===== config.mk =====
export PLATFORM = asap7
export DESIGN_NAME = serial_adder_ctrl
export DESIGN_NICKNAME = d
export VERILOG_FILES = /design/src/rtl/adder_pkg.sv /design/src/rtl/full_adder.sv /design/src/rtl/serial_adder_ctrl.sv
export SDC_FILE = /design/constraint.sdc
export NUM_CORES = 1
export LEC_CHECK = 0
export ABC_CLOCK_PERIOD_IN_PS = 845
export BUFFER_PORTS_ARGS = -buffer_cell BUFx3_ASAP7_75t_R
export CAP_MARGIN = 20
export CORE_UTILIZATION = 50
export CORNER = WC
export DETAILED_ROUTE_END_ITERATION = 6
export PLACE_DENSITY_LB_ADDON = 0.15
export SLEW_MARGIN = 25
export SYNTH_ARGS = -nofsm -noshare
export SYNTH_HDL_FRONTEND = slang
export SYNTH_SLANG_ARGS = --single-unit

===== constraint.sdc =====
# times in ps, capacitances in fF
create_clock -name clk -period 845 [get_ports clk]
set_input_delay 42.25 -clock clk [delete_from_list [all_inputs] [get_ports clk]]
set_output_delay 42.25 -clock clk [all_outputs]
set_load 2 [all_outputs]

===== src/rtl/adder_pkg.sv =====
// Shared definitions for the adder project: FSM state encoding and default width.
package adder_pkg;
  localparam int DEFAULT_WIDTH = 5;

  typedef enum logic [1:0] {
    ST_IDLE = 2'd0,
    ST_RUN  = 2'd1,
    ST_DONE = 2'd2
  } state_t;
endpackage


===== src/rtl/full_adder.sv =====
// One-bit full adder cell; the datapath that serial_adder_ctrl steps through.
module full_adder (
  input  logic a,
  input  logic b,
  input  logic c_in,
  output logic sum,
  output logic c_out
);
  assign sum   = a ^ b ^ c_in;
  assign c_out = (a & b) | (c_in & (a ^ b));
endmodule


===== src/rtl/serial_adder_ctrl.sv =====
// Bit-serial adder: sequences one full_adder over WIDTH cycles, LSB first,
// behind a start/busy/done handshake. All outputs are registered.
module serial_adder_ctrl
  import adder_pkg::*;
#(
  parameter int WIDTH = DEFAULT_WIDTH
) (
  input  logic             clk,
  input  logic             rst_n,
  input  logic             start,
  input  logic [WIDTH-1:0] a,
  input  logic [WIDTH-1:0] b,
  input  logic             c_in,
  output logic             busy,
  output logic             done,
  output logic [WIDTH-1:0] sum,
  output logic             c_out
);
  localparam int CW = $clog2(WIDTH);
  localparam logic [CW-1:0] LAST = CW'(WIDTH - 1);

  state_t           state;
  logic [WIDTH-1:0] sa, sb, psum;
  logic             carry;
  logic [CW-1:0]    bit_idx;
  logic             fa_sum, fa_cout;

  full_adder u_fa (
    .a     (sa[0]),
    .b     (sb[0]),
    .c_in  (carry),
    .sum   (fa_sum),
    .c_out (fa_cout)
  );

  always_ff @(posedge clk or negedge rst_n) begin
    if (!rst_n) begin
      state   <= ST_IDLE;
      busy    <= 1'b0;
      done    <= 1'b0;
      sum     <= '0;
      c_out   <= 1'b0;
      sa      <= '0;
      sb      <= '0;
      psum    <= '0;
      carry   <= 1'b0;
      bit_idx <= '0;
    end else begin
      case (state)
        ST_IDLE, ST_DONE: begin
          done <= 1'b0;
          if (start) begin
            sa      <= a;
            sb      <= b;
            carry   <= c_in;
            psum    <= '0;
            bit_idx <= '0;
            busy    <= 1'b1;
            state   <= ST_RUN;
          end else begin
            state <= ST_IDLE;
          end
        end
        ST_RUN: begin
          sa      <= sa >> 1;
          sb      <= sb >> 1;
          carry   <= fa_cout;
          psum    <= {fa_sum, psum[WIDTH-1:1]};
          bit_idx <= bit_idx + CW'(1);
          // Final bit: publish the whole result at once so sum never shows partials.
          if (bit_idx == LAST) begin
            sum   <= {fa_sum, psum[WIDTH-1:1]};
            c_out <= fa_cout;
            busy  <= 1'b0;
            done  <= 1'b1;
            state <= ST_DONE;
          end
        end
        default: begin
          busy  <= 1'b0;
          done  <= 1'b0;
          state <= ST_IDLE;
        end
      endcase
    end
  end
endmodule


## After elaboration in Yosys (flattened, before gate mapping)

Index checks and enable logic that the tools add are counted.

| cells by class | value |
|---|---|
| equality and inequality tests | 5 |
| bitwise gates (word level) | 5 |
| $add $sub $neg | 1 |
| reductions and logical operators | 6 |
| multiplexer cells | 18 |

Operators with widths:

| operator | count |
|---|---|
| case mux 5 bit (2 select lines) | 3 |
| 2-to-1 mux 5 bit | 3 |
| 2-to-1 mux 1 bit | 6 |
| case mux 3 bit (2 select lines) | 1 |
| AND reduction 2 bit | 3 |
| inequality test 2 bit, second input constant | 2 |
| case mux 1 bit (2 select lines) | 2 |
| case mux 2 bit (2 select lines) | 1 |
| adder 3 x 1 -> 3 bit, second input constant | 1 |
| equality test 3 bit, second input constant | 1 |
| 2-to-1 mux 3 bit | 1 |
| AND 1 bit | 2 |
| equality test 2 x 1 -> 1 bit, second input constant | 1 |
| equality test 2 bit, second input constant | 1 |
| logical NOT 2 bit | 1 |
| 2-to-1 mux 2 bit | 1 |
| nonzero test 2 bit | 1 |
| OR reduction 2 bit | 1 |
| XOR 1 bit | 2 |
| bitwise OR 1 bit | 1 |

| storage, ports and cells | value |
|---|---|
| word-level logic and storage cells | 45 |
| output and inout bits | 8 |
| input bits | 14 |
| flip-flop bits (word level) | 29 |

## Logic depth before layout (Yosys ltp)

Gate-level depths: netlist (run 1).

| depth | value |
|---|---|
| word-level depth | 4 |
| mapped depth | 5 |
| gate-level depth less buffers | 5 |

## Cells and area by module

A second synthesis (run 1) with hierarchy kept.

| second synthesis, totals | value |
|---|---|
| cells, all modules | 128 |
| area total of the unflattened synthesis | 19.377 sq um |

By module, submodules not included:

| module | sequential area each (sq um) | area an instance (sq um) | cells an instance | instances |
|---|---|---|---|---|
| serial_adder_ctrl | 10.235 | 19.027 | 125 | 1 |
| full_adder | 0.000 | 0.350 | 3 | 1 |

## Least setup slack after synthesis (run 1)

No wires, ideal clock.

| timing | value |
|---|---|
| kind | register -> register |
| start point | register state[0] |
| end point | register carry |
| setup time | 35.4 ps |
| slack | 539.4 ps |
| cell stages (with the launch flop) | 5 |
| arrival | 270.3 ps |
| clock period less this slack | 305.6 ps |
| buffers on the path | 1 |
| required time | 809.6 ps |
| cell sequence | DFFASRHQNx1 -> AND2x4 -> AOI21x1 -> BUFx6f -> AO221x2 |

| on the way | value |
|---|---|
| cells in the longest elaborated chain, start to end | 4 |
| elaborated cells between the ends (all ways) | 8 |
| classes of those cells | 3 x eq/ne; 1 x mux; 4 x reduce/logical |

Ends and longest elaborated chain:

| item | line | RTL |
|---|---|---|
| start: declaration | serial_adder_ctrl.sv:22 | `state_t state;` |
| start signal: assignment | serial_adder_ctrl.sv:38 | `state <= ST_IDLE;` |
| start signal: assignment | serial_adder_ctrl.sv:59 | `state <= ST_RUN;` |
| start signal: assignment | serial_adder_ctrl.sv:61 | `state <= ST_IDLE;` |
| equality test 2 bit / logical NOT 2 bit (equally long branches) | serial_adder_ctrl.sv:49 | `case (state)` |
| OR reduction 2 bit | serial_adder_ctrl.sv:49 |  |
| inequality test 2 bit (no line) / nonzero test 2 bit (equally long branches) | -- |  |
| AND reduction 2 bit (no line) | -- |  |
| end signal: assignment | serial_adder_ctrl.sv:55 | `carry <= c_in;` |
| end signal: assignment | serial_adder_ctrl.sv:67 | `carry <= fa_cout;` |
| end: declaration | serial_adder_ctrl.sv:24 | `logic carry;` |

Several ways; a longest one is shown, not always the timed one.
A chain may end at the register's enable or synchronous reset.

## Final worst setup path (run 1)

| timing | value |
|---|---|
| start point | register state[0] |
| end point | register sb[3] |

| on the way | value |
|---|---|
| cells in the longest elaborated chain, start to end | 4 |
| elaborated cells between the ends (all ways) | 8 |
| classes of those cells | 3 x eq/ne; 1 x mux; 4 x reduce/logical |

Ends and longest elaborated chain:

| item | line | RTL |
|---|---|---|
| equality test 2 bit / logical NOT 2 bit (equally long branches) | serial_adder_ctrl.sv:49 |  |
| OR reduction 2 bit | serial_adder_ctrl.sv:49 |  |
| inequality test 2 bit (no line) / nonzero test 2 bit (equally long branches) | -- |  |
| AND reduction 2 bit (no line) | -- |  |
| end signal: assignment | serial_adder_ctrl.sv:66 | `sb <= sb >> 1;` |
| end: declaration | serial_adder_ctrl.sv:23 | `logic [WIDTH-1:0] sa, sb, psum;` |

Several ways; a longest one is shown, not always the timed one.

==> flow_summary.yaml, run 1 <==
pwr:
  p_per_area_nw_per_um2: 5820
  p_leak_uw: 0.186
  ir_drop_v: 0.00164
clock_network:
  path_clk_slew_ps: 69
  clock_path_buffers: 2
  cts_root_buf: "BUFx2"
  clock-sinks: 27
  postCtsSetupBuffers: 0
  cts-htree-levels: 1
  cts_tree: "built"
  clk_latency_ps: 76
  cts.repair.resized: 0
  cts_buffers: 3
  postCtsHoldBufs: 4
worst_setup_path:
  slowest_stage: "DFFASRHQNx1"
  worstPathMaxFanout: 21
  crit_chain: "INVx2 -> AOI21x1 -> AO221x2"
  r2r_setup_slack_ps: 386
  slowest_delay_ps: 190
  timing.rr.start: "state[0]$_DFFE_PN0P_"
  critPathLaunchType: "register"
  cp-end-kind: "register"
  path_delay_family: "flip-flops"
  worstRegToRegCells: 3
  startpoint: "state[0]$_DFFE_PN0P_"
  crit_arrival_ps: 516
  r2r_end: "sb[3]$_DFFE_PN0P_"
  crit_buf_inv: 1
  required_ps: 902
  endpoint: "sb[3]$_DFFE_PN0P_"
  critPathKind: "reg2reg"
  cp.depth: 3
detailed_routing:
  wl_per_cell_microns: 1.51
  vias: 1303
  drtIter0Drc: 16
  routed_wl_microns: 317
  ant_nets: 0
  wl_m3_microns: 156
  wl_m2_microns: 109
  dr.pass1.iters: 2
  viasPerCell: 6.20
  drc: 0
  wl_m4_microns: 27
timing:
  clock_skew_ps: 8.47
  final-setup-viol-count: 0
  fin_tns_setup_ps: 0
  relSlewSlack_pct: 33.1
  finalWorstSetupSlack_ps: 386
  finalMaxSlewViolations: 0
  period_minus_slack_ps: 459
  rsz0062_at_grt: "no"
  final-hold-violation-count: 0
  timing.fmax_mhz: 2180
  worst_slew_pin_slew_ps: 214
  fin_crit_sh_pct: 54.3
finish:
  area_delta_synth_final_pct: 20.3
  multiInputGateArea_sq_um: 6.59
  antenna_cells: 0
  mostFrequentLayoutCells: "27 x INVx1, 27 x DFFASRHQNx1, 27 x TIEHIx1"
  fillers: 209
  drive_gt1_share_pct: 30.7
  finalNetCount: 182
  regArea_sq_um: 10.2
floorplanning:
  die_y_microns: 8.20
  die_w_microns: 8.20
  die_area_sq_um: 67.3
  pin_count: 22
  core_sq_um: 36.6
  initial_core_util_pct: 52.6
  row_count: 22
logic_synthesis:
  syn-cell-area_sq_um: 19.2
  synth_area_per_cell_sq_um: 0.156
  synth-seq-cells: 27
  yosys_warnings: 1
  synth_top_cell_by_area: "DFFASRHQNx1"
  synth_top_area_share_pct: 53.2
  synth.area.top_cells: "DFFASRHQNx1 53%, AO221x2 6.7%, INVx1 6.1%"
  synth.distinct_cells: 26
  synth_cells: 123
  ys_seq_area_share_pct: 53.2
global_route:
  grt_max_degree: 28
  grt_pass1_vias: 1270
  overflow: 0
  track_usage_pct: 6.17
  grt_pass1_wl_microns: 535
worst_hold_path:
  min-delay-path-class: "in2reg"
  hp-start: "start"
run:
  maxCapViolCount: 0
placement:
  pre_cts_slack_ps: 393
  dp_hpwl_microns: 237
  io_buffers: 21
  gp_congestion: 0.476
outcome:
  status: "completed"
==> flip-flops by register name, indices dropped and copies added (netlist names) <==
signal	flops
sa	5
sb	5
sum	5
psum	4
bit_idx	3
busy	1
c_out	1
carry	1
done	1
state	1
==> metal layers <==
layer	share of wire [%]	GRT usage, %	up-vias
M7	0	0	-
M6	0	0	0
M5	7.3	3.35	0
M4	8.5	1.47	24
M3	49	12.7	81
M2	34	12.8	716
M1	-	-	482
==> worst register-to-register path, stage by stage (launching register included) <==
cell and delay [ps]:
DFFASRHQNx1 190, INVx2 71, AOI21x1 97, AO221x2 82
==> report_power, final <==
group | internal, uW | total [uW] | switching (uW)
registers | 47.7 | 57.7 | 9.92
logic | 31.7 | 61.6 | 29.8
clock network | 6.78 | 15.3 | 8.50
total | 86.2 | 135 | 48.2
==> cell usage after synthesis (all sizes together) <==
master	count
INV	29
DFFASRHQN	27
BUF	12
AND3	10
AO221	10
AO32	6
OA21	6
OR5	6
AND2	3
AO21	3
AND5	2
AO31	1
AOI21	1
FA	1
NAND2	1
NOR2	1
OA31	1
OR3	1
OR4	1
TIEHI	1
==> area by class of cell <==
| cell class | instances | area share [%] |
|---|---|---|
| tie | 27 | 5.10 |
| tap | 44 | 5.55 |
| sequential | 27 | 44.2 |
| multi-input combinational | 54 | 28.5 |
| inverter | 29 | 5.61 |
| clock buffer | 4 | 1.83 |
| timing repair buffer | 25 | 9.20 |
==> stage by stage <==
step           instances  cell area (sq um)  utilization (%)  hold slack, ps  power [uW]
2_1_floorplan        149               20.4                -            14.0         114
3_5_place_dp         202               22.4             61.3            65.1         120
4_1_cts              210               23.1             63.3            2.43         135
6_report             210               23.1             63.3            2.98         135
5_1_grt              210               23.1             63.3            1.10         140
3_3_place_gp         202               22.4             61.3            64.3         119
==> worst min path at each step <==
stage,to,slack (ps),cells past startpoint
floorplan,bit_idx[0]$_DFFE_PN0P_,14,0
global placement,psum[2]$_DFFE_PN0P_,64,1
detailed placement,done$_DFFE_PN0P_,65,1
CTS,sb[4]$_DFFE_PN0P_,2,2
global route,sb[4]$_DFFE_PN0P_,1,2
finish,sa[4]$_DFFE_PN0P_,3,2
==> cells by family after synthesis <==
logic type | after synthesis | share of synthesized area (%)
other | 1 | 0.227
AO/OA/AOI/OAI | 28 | 19.3
AND/OR/NAND/NOR | 25 | 13.9
flip-flops | 27 | 53.2
buffers and inverters | 41 | 12.3
adder cells (fa/ha/maj) | 1 | 1.06
No activity file was read; power rests on OpenSTA's default activity.
==> run 2: changes to the inputs <==
- ABC_AREA: not set -> 1
- ABC_CLOCK_PERIOD_IN_PS: 845 -> 400
- clock period: 845 -> 400 ps (I/O delays scaled with it)
==> run 2 against run 1 <==
  * Sequential share of layout area decreased by 6.9 points
  * Critical path depth increased by 2
  * Clock skew increased by 0.34 ps
  * Setup slack got worse by 340 ps
  * Non-clock buffer count increased by 27
  * Utilization increased by 5.5 points
  * Flip-flop and latch count unchanged
  * Largest cell class unchanged
==> flow_summary.yaml, run 2 <==
outcome:
  status: "completed"
timing:
  final-setup-viol-count: 0
  final-hold-violation-count: 0
  fin_tns_setup_ps: 0
  finalMaxSlewViolations: 0
  fin_crit_sh_pct: 88.5
  finalWorstSetupSlack_ps: 45.9
  rsz0062_at_grt: "no"
  relSlewSlack_pct: 43.5
  clock_skew_ps: 8.82
  timing.fmax_mhz: 2820
  worst_slew_pin_slew_ps: 181
  period_minus_slack_ps: 354
logic_synthesis:
  synth_area_per_cell_sq_um: 0.155
  synthTopCellsByCount: "28 x INVx1, 28 x NAND2x1, 27 x DFFASRHQNx1"
  synth.area.top_cells: "DFFASRHQNx1 49%, NAND2x1 12%, AOI22x1 6.3%"
  async_flop_share_pct: 100
  ys_seq_area_share_pct: 48.9
  syn-cell-area_sq_um: 20.9
  synth-seq-cells: 27
  synth_top_area_share_pct: 48.9
  yosys_warnings: 1
  synth.distinct_cells: 18
  synth_ff_type: "DFFASRHQNx1"
  synth_top_cell_by_area: "DFFASRHQNx1"
  synth_cells: 135
detailed_routing:
  dr.pass1.iters: 3
  wl_m2_microns: 119
  wl_m3_microns: 181
  routed_wl_microns: 342
  drtIter0Drc: 44
  drc: 0
  ant_nets: 0
  viasPerCell: 5.25
  topRoutingLayerUsed: "M5"
  wl_m4_microns: 27
  wl_per_cell_microns: 1.32
  vias: 1359
clock_network:
  path_clk_slew_ps: 72
  clock_path_buffers: 2
  cts_buffers: 3
  postCtsSetupBuffers: 0
  cts_root_buf: "BUFx2"
  clock-sinks: 27
  clk_latency_ps: 77
  cts_tree: "built"
  cts-htree-levels: 1
floorplanning:
  row_count: 23
  die_w_microns: 8.47
  core_sq_um: 39.9
  initial_core_util_pct: 52.5
  die_y_microns: 8.47
  pin_count: 22
  die_area_sq_um: 71.7
finish:
  antenna_cells: 0
  layoutNonFillerInstCount: 259
  final_common_cell: "BUFx2"
  top_regs: "sa (5), sb (5), sum (5)"
  mostFrequentLayoutCells: "32 x BUFx2, 28 x INVx1, 28 x NAND2x1"
  drive_gt1_share_pct: 31.9
  area_delta_synth_final_pct: 31.1
  final_cell_area_sq_um: 27.4
  fin_util_pct: 68.8
  finalNetCount: 229
placement:
  pre_cts_slack_ps: 57.0
  dpl_cell_area_sq_um: 25.0
  dp_hpwl_microns: 249
  placed_cells: 228
  io_buffers: 21
  gp_congestion: 0.472
global_route:
  overflow: 0
  grt_pass1_wl_microns: 591
  grt_max_degree: 28
  grt_pass1_vias: 1368
  track_usage_pct: 6.66
worst_setup_path:
  crit_chain: "INVx1 -> NAND2x2 -> BUFx3 -> OAI21x1 -> NAND2x1"
  slowest_stage: "DFFASRHQNx1"
  crit_arrival_ps: 404
  crit_buf_inv: 2
  path_delay_family: "flip-flops"
  cp-end-kind: "register"
  slowest_delay_ps: 127
  required_ps: 450
  worstPathMaxFanout: 11
  critPathKind: "reg2reg"
  critPathLaunchType: "register"
pwr:
  p_per_area_nw_per_um2: 12000
  p_leak_uw: 0.230
  ir_drop_v: 0.00409
run:
  maxCapViolCount: 0
worst_hold_path:
  min-delay-path-class: "in2async"
## run 2: cell count changes in the layout (fill, tap and decap cells not counted), sizes merged, moves of 6 or more
cell and delta:
NAND2 +32, AO221 -10, AO32 -6, AND3 -10, NAND3 +7, OR5 -6
BUF +27, OAI21 +7, OAI22 +7, AOI22 +9
## run 2: per-stage QoR
stage / total power [uW] / hold slack [ps]
after CTS: 332 / 5.01
after floorplan: 269 / -8.25
after global placement: 293 / 43.2
after detailed placement: 295 / 43.5
final: 330 / 6.26
after global routing: 344 / 4.04
## run 2: where the power goes
group | internal (uW) | switching (uW)
Combinational | 70.6 | 110
Sequential | 96.9 | 18.4
Clock | 14.3 | 18.7
Total | 182 | 148
## run 2: what timing repair did
action / CTS / global route
hold buffers: 27 / 0
resized for setup: 0 / 0
hold endpoints to repair: 39 / 0
setup endpoints to repair: 0 / 0
## run 2: worst register-to-register path, delay by kind of cell (launching register included)
kind / cells / stage delay, ps
buffers and inverters: 2 / 109
AND/OR/NAND/NOR: 2 / 65
flip-flops: 1 / 127
AO/OA/AOI/OAI: 1 / 26
## run 2: final cells by class
type,instances,area [sq um]
fill,215,12.5
sequential,27,10.2
multi-input combinational,74,8.76
timing repair buffer,52,4.18
tap,46,1.34
inverter,29,1.31
tie,27,1.18
clock buffer,4,0.423
## run 2: final timing paths
check                                startpoint                  end  slack (ps)  cells past startpoint
max in group asynchronous                 rst_n    carry$_DFFE_PN0P_         349                      3
setup reg to reg           state[0]$_DFFE_PN0P_    c_out$_DFFE_PN0P_          46                      5
setup / recovery           state[0]$_DFFE_PN0P_    c_out$_DFFE_PN0P_          46                      5
hold / removal                            rst_n    sb[2]$_DFFE_PN0P_           6                      3
min in group clk                           a[1]    sa[1]$_DFFE_PN0P_           7                      5
hold reg to reg             psum[1]$_DFFE_PN0P_  psum[1]$_DFFE_PN0P_          82                      1
## run 2: cells by family after synthesis
logic type / synth area share [%]
other: 0.209
flip-flops: 48.9
XOR/XNOR: 0.766
adder cells (fa/ha/maj): 0.975
AO/OA/AOI/OAI: 16.1
buffers and inverters: 9.05
AND/OR/NAND/NOR: 24.0
## run 2: per-layer routing
layer,up-vias,GRT usage (%)
M1,545,-
M4,15,1.80
M7,-,0
M3,58,14.3
M6,0,0
M5,0,2.39
M2,741,14.0
==> run 3: changes to the inputs <==
- BUFFER_PORTS_ARGS: -buffer_cell BUFx3_ASAP7_75t_R -> -buffer_cell BUFx2_ASAP7_75t_R
- MAX_ROUTING_LAYER: not set -> M5
==> run 3 against run 2 <==
  * First-iteration DRC count decreased by 2.3%
  * Die area unchanged
  * Sequential power barely moved
  * Critical path type unchanged
  * Setup slack better by 1.8 ps
  * Utilization decreased by 1.1 points
  * Maximum frequency up 0.51%
  * Clock power decreased by 21%
  * Cell area is 1.6% lower
  * Register-to-register slack better by 2 ps
  * Global-route usage up 2.0 points
  * Critical endpoint unchanged
==> flow_summary.yaml, run 3 (same netlist as run 2, synthesis figures left out) <==
global_route:
  track_usage_pct: 8.70
  grt_max_degree: 28
  grt_pass1_vias: 1391
  grt_pass1_wl_microns: 591
  overflow: 0
worst_setup_path:
  worstRegToRegCells: 5
  worstPathMaxFanout: 11
  crit_buf_inv: 2
  endpoint: "c_out$_DFFE_PN0P_"
  slowest_delay_ps: 126
  cp.depth: 5
  r2r_setup_slack_ps: 48
  r2r_end: "c_out$_DFFE_PN0P_"
  cp-end-kind: "register"
  startpoint: "state[0]$_DFFE_PN0P_"
  critPathLaunchType: "register"
  required_ps: 449
  crit_chain: "INVx1 -> NAND2x2 -> BUFx3 -> OAI21x1 -> NAND2x1"
  timing.rr.start: "state[0]$_DFFE_PN0P_"
  crit_arrival_ps: 402
  slowest_stage: "DFFASRHQNx1"
  critPathKind: "reg2reg"
  path_delay_family: "flip-flops"
timing:
  finalWorstSetupSlack_ps: 47.7
  finalMaxSlewViolations: 0
  rsz0062_at_grt: "no"
  fin_tns_setup_ps: 0
  relSlewSlack_pct: 43.0
  period_minus_slack_ps: 352
  timing.hold.ws_ps: 9.39
  timing.fmax_mhz: 2840
  clock_skew_ps: 7.84
  final-hold-violation-count: 0
  final-setup-viol-count: 0
  worst_slew_pin_slew_ps: 183
  fin_crit_sh_pct: 88.1
run:
  maxCapViolCount: 0
pwr:
  power_frac_seq_pct: 36.2
  switching_share_pct: 46.0
  p_leak_uw: 0.215
  intPower_uw: 172
  combPwrFrac_pct: 55.7
  p_clk_share_pct: 8.1
  ir_drop_v: 0.00419
  p_per_area_nw_per_um2: 11800
  p_sw_uw: 147
finish:
  area_delta_synth_final_pct: 29.0
  top_regs: "sa (5), sb (5), sum (5)"
  antenna_cells: 0
  finalNetCount: 229
  drive_gt1_share_pct: 31.9
  final_common_cell: "BUFx2"
  mostFrequentLayoutCells: "54 x BUFx2, 28 x INVx1, 28 x NAND2x1"
worst_hold_path:
  min-delay-path-class: "in2reg"
clock_network:
  clk_latency_ps: 75
  cts.repair.resized: 0
  postCtsHoldBufs: 27
  cts_root_buf: "BUFx2"
  cts-htree-levels: 1
  path_clk_slew_ps: 68
  clock-sinks: 27
  cts_buffers: 3
  clock_path_buffers: 2
  postCtsSetupBuffers: 0
  cts_tree: "built"
detailed_routing:
  ant_nets: 0
  wl_m3_microns: 188
  drtIter0Drc: 43
  routed_wl_microns: 344
  viasPerCell: 5.39
  wl_m4_microns: 19
  drc: 0
  dr.pass1.iters: 3
  vias: 1397
  wl_m2_microns: 122
  wl_per_cell_microns: 1.33
outcome:
  status: "completed"
floorplanning:
  die_y_microns: 8.47
  core_sq_um: 39.9
  row_count: 23
  die_w_microns: 8.47
  initial_core_util_pct: 52.5
  die_area_sq_um: 71.7
  pin_count: 22
placement:
  pre_cts_slack_ps: 56.8
  gp_congestion: 0.516
  dp_hpwl_microns: 244
  io_buffers: 21
[run 3: final cells by class]
cell class              count  area, sq um
fillers                   232         12.9
clock buffers               4        0.292
tie cells                  27         1.18
well taps                  46         1.34
multi-input cells          74         8.76
flip-flops and latches     27         10.2
repair buffers             52         3.88
inverters                  29         1.31
[run 3: how the worst min path moves through the flow]
stage                     start  cells past startpoint  slack, ps                     end
after detailed placement   a[4]                      3         52       sa[4]$_DFFE_PN0P_
after global placement     a[4]                      3         51       sa[4]$_DFFE_PN0P_
after CTS                  b[0]                      5          8       sb[0]$_DFFE_PN0P_
after global routing       a[3]                      5          6       sa[3]$_DFFE_PN0P_
final                      a[3]                      5          9       sa[3]$_DFFE_PN0P_
after floorplan           rst_n                      0         -8  bit_idx[0]$_DFFE_PN0P_
[run 3: metrics by stage]
step	total power, uW	instances	area, sq um	utilization (%)
detailed placement	292	228	24.7	62.0
global route	333	259	27.0	67.7
floorplan	269	161	22.1	-
global placement	290	228	24.7	62.0
CTS	322	259	27.0	67.7
finish	320	259	27.0	67.7
[run 3: tightest hold or removal path, cell delays in order]
cell and delay, ps:
BUFx2 23, BUFx2 26, BUFx2 27, AOI22x1 13, NAND2x1 11
[run 3: per-layer routing]
| metal | track usage [%] | part of all wire (%) |
|---|---|---|
| M7 | - | 0 |
| M6 | - | 0 |
| M5 | 2.33 | 4.4 |
| M4 | 1.56 | 5.5 |
| M3 | 15.0 | 55 |
| M2 | 13.3 | 35 |
[run 3: power by group through the flow]
stage	Clock [uW]	Sequential, uW	Combinational, uW
after floorplan	0	115	153
after global placement	0	117	173
after detailed placement	0	118	174
after CTS	26.6	116	180
after global routing	27.9	117	188
final	26.0	116	178
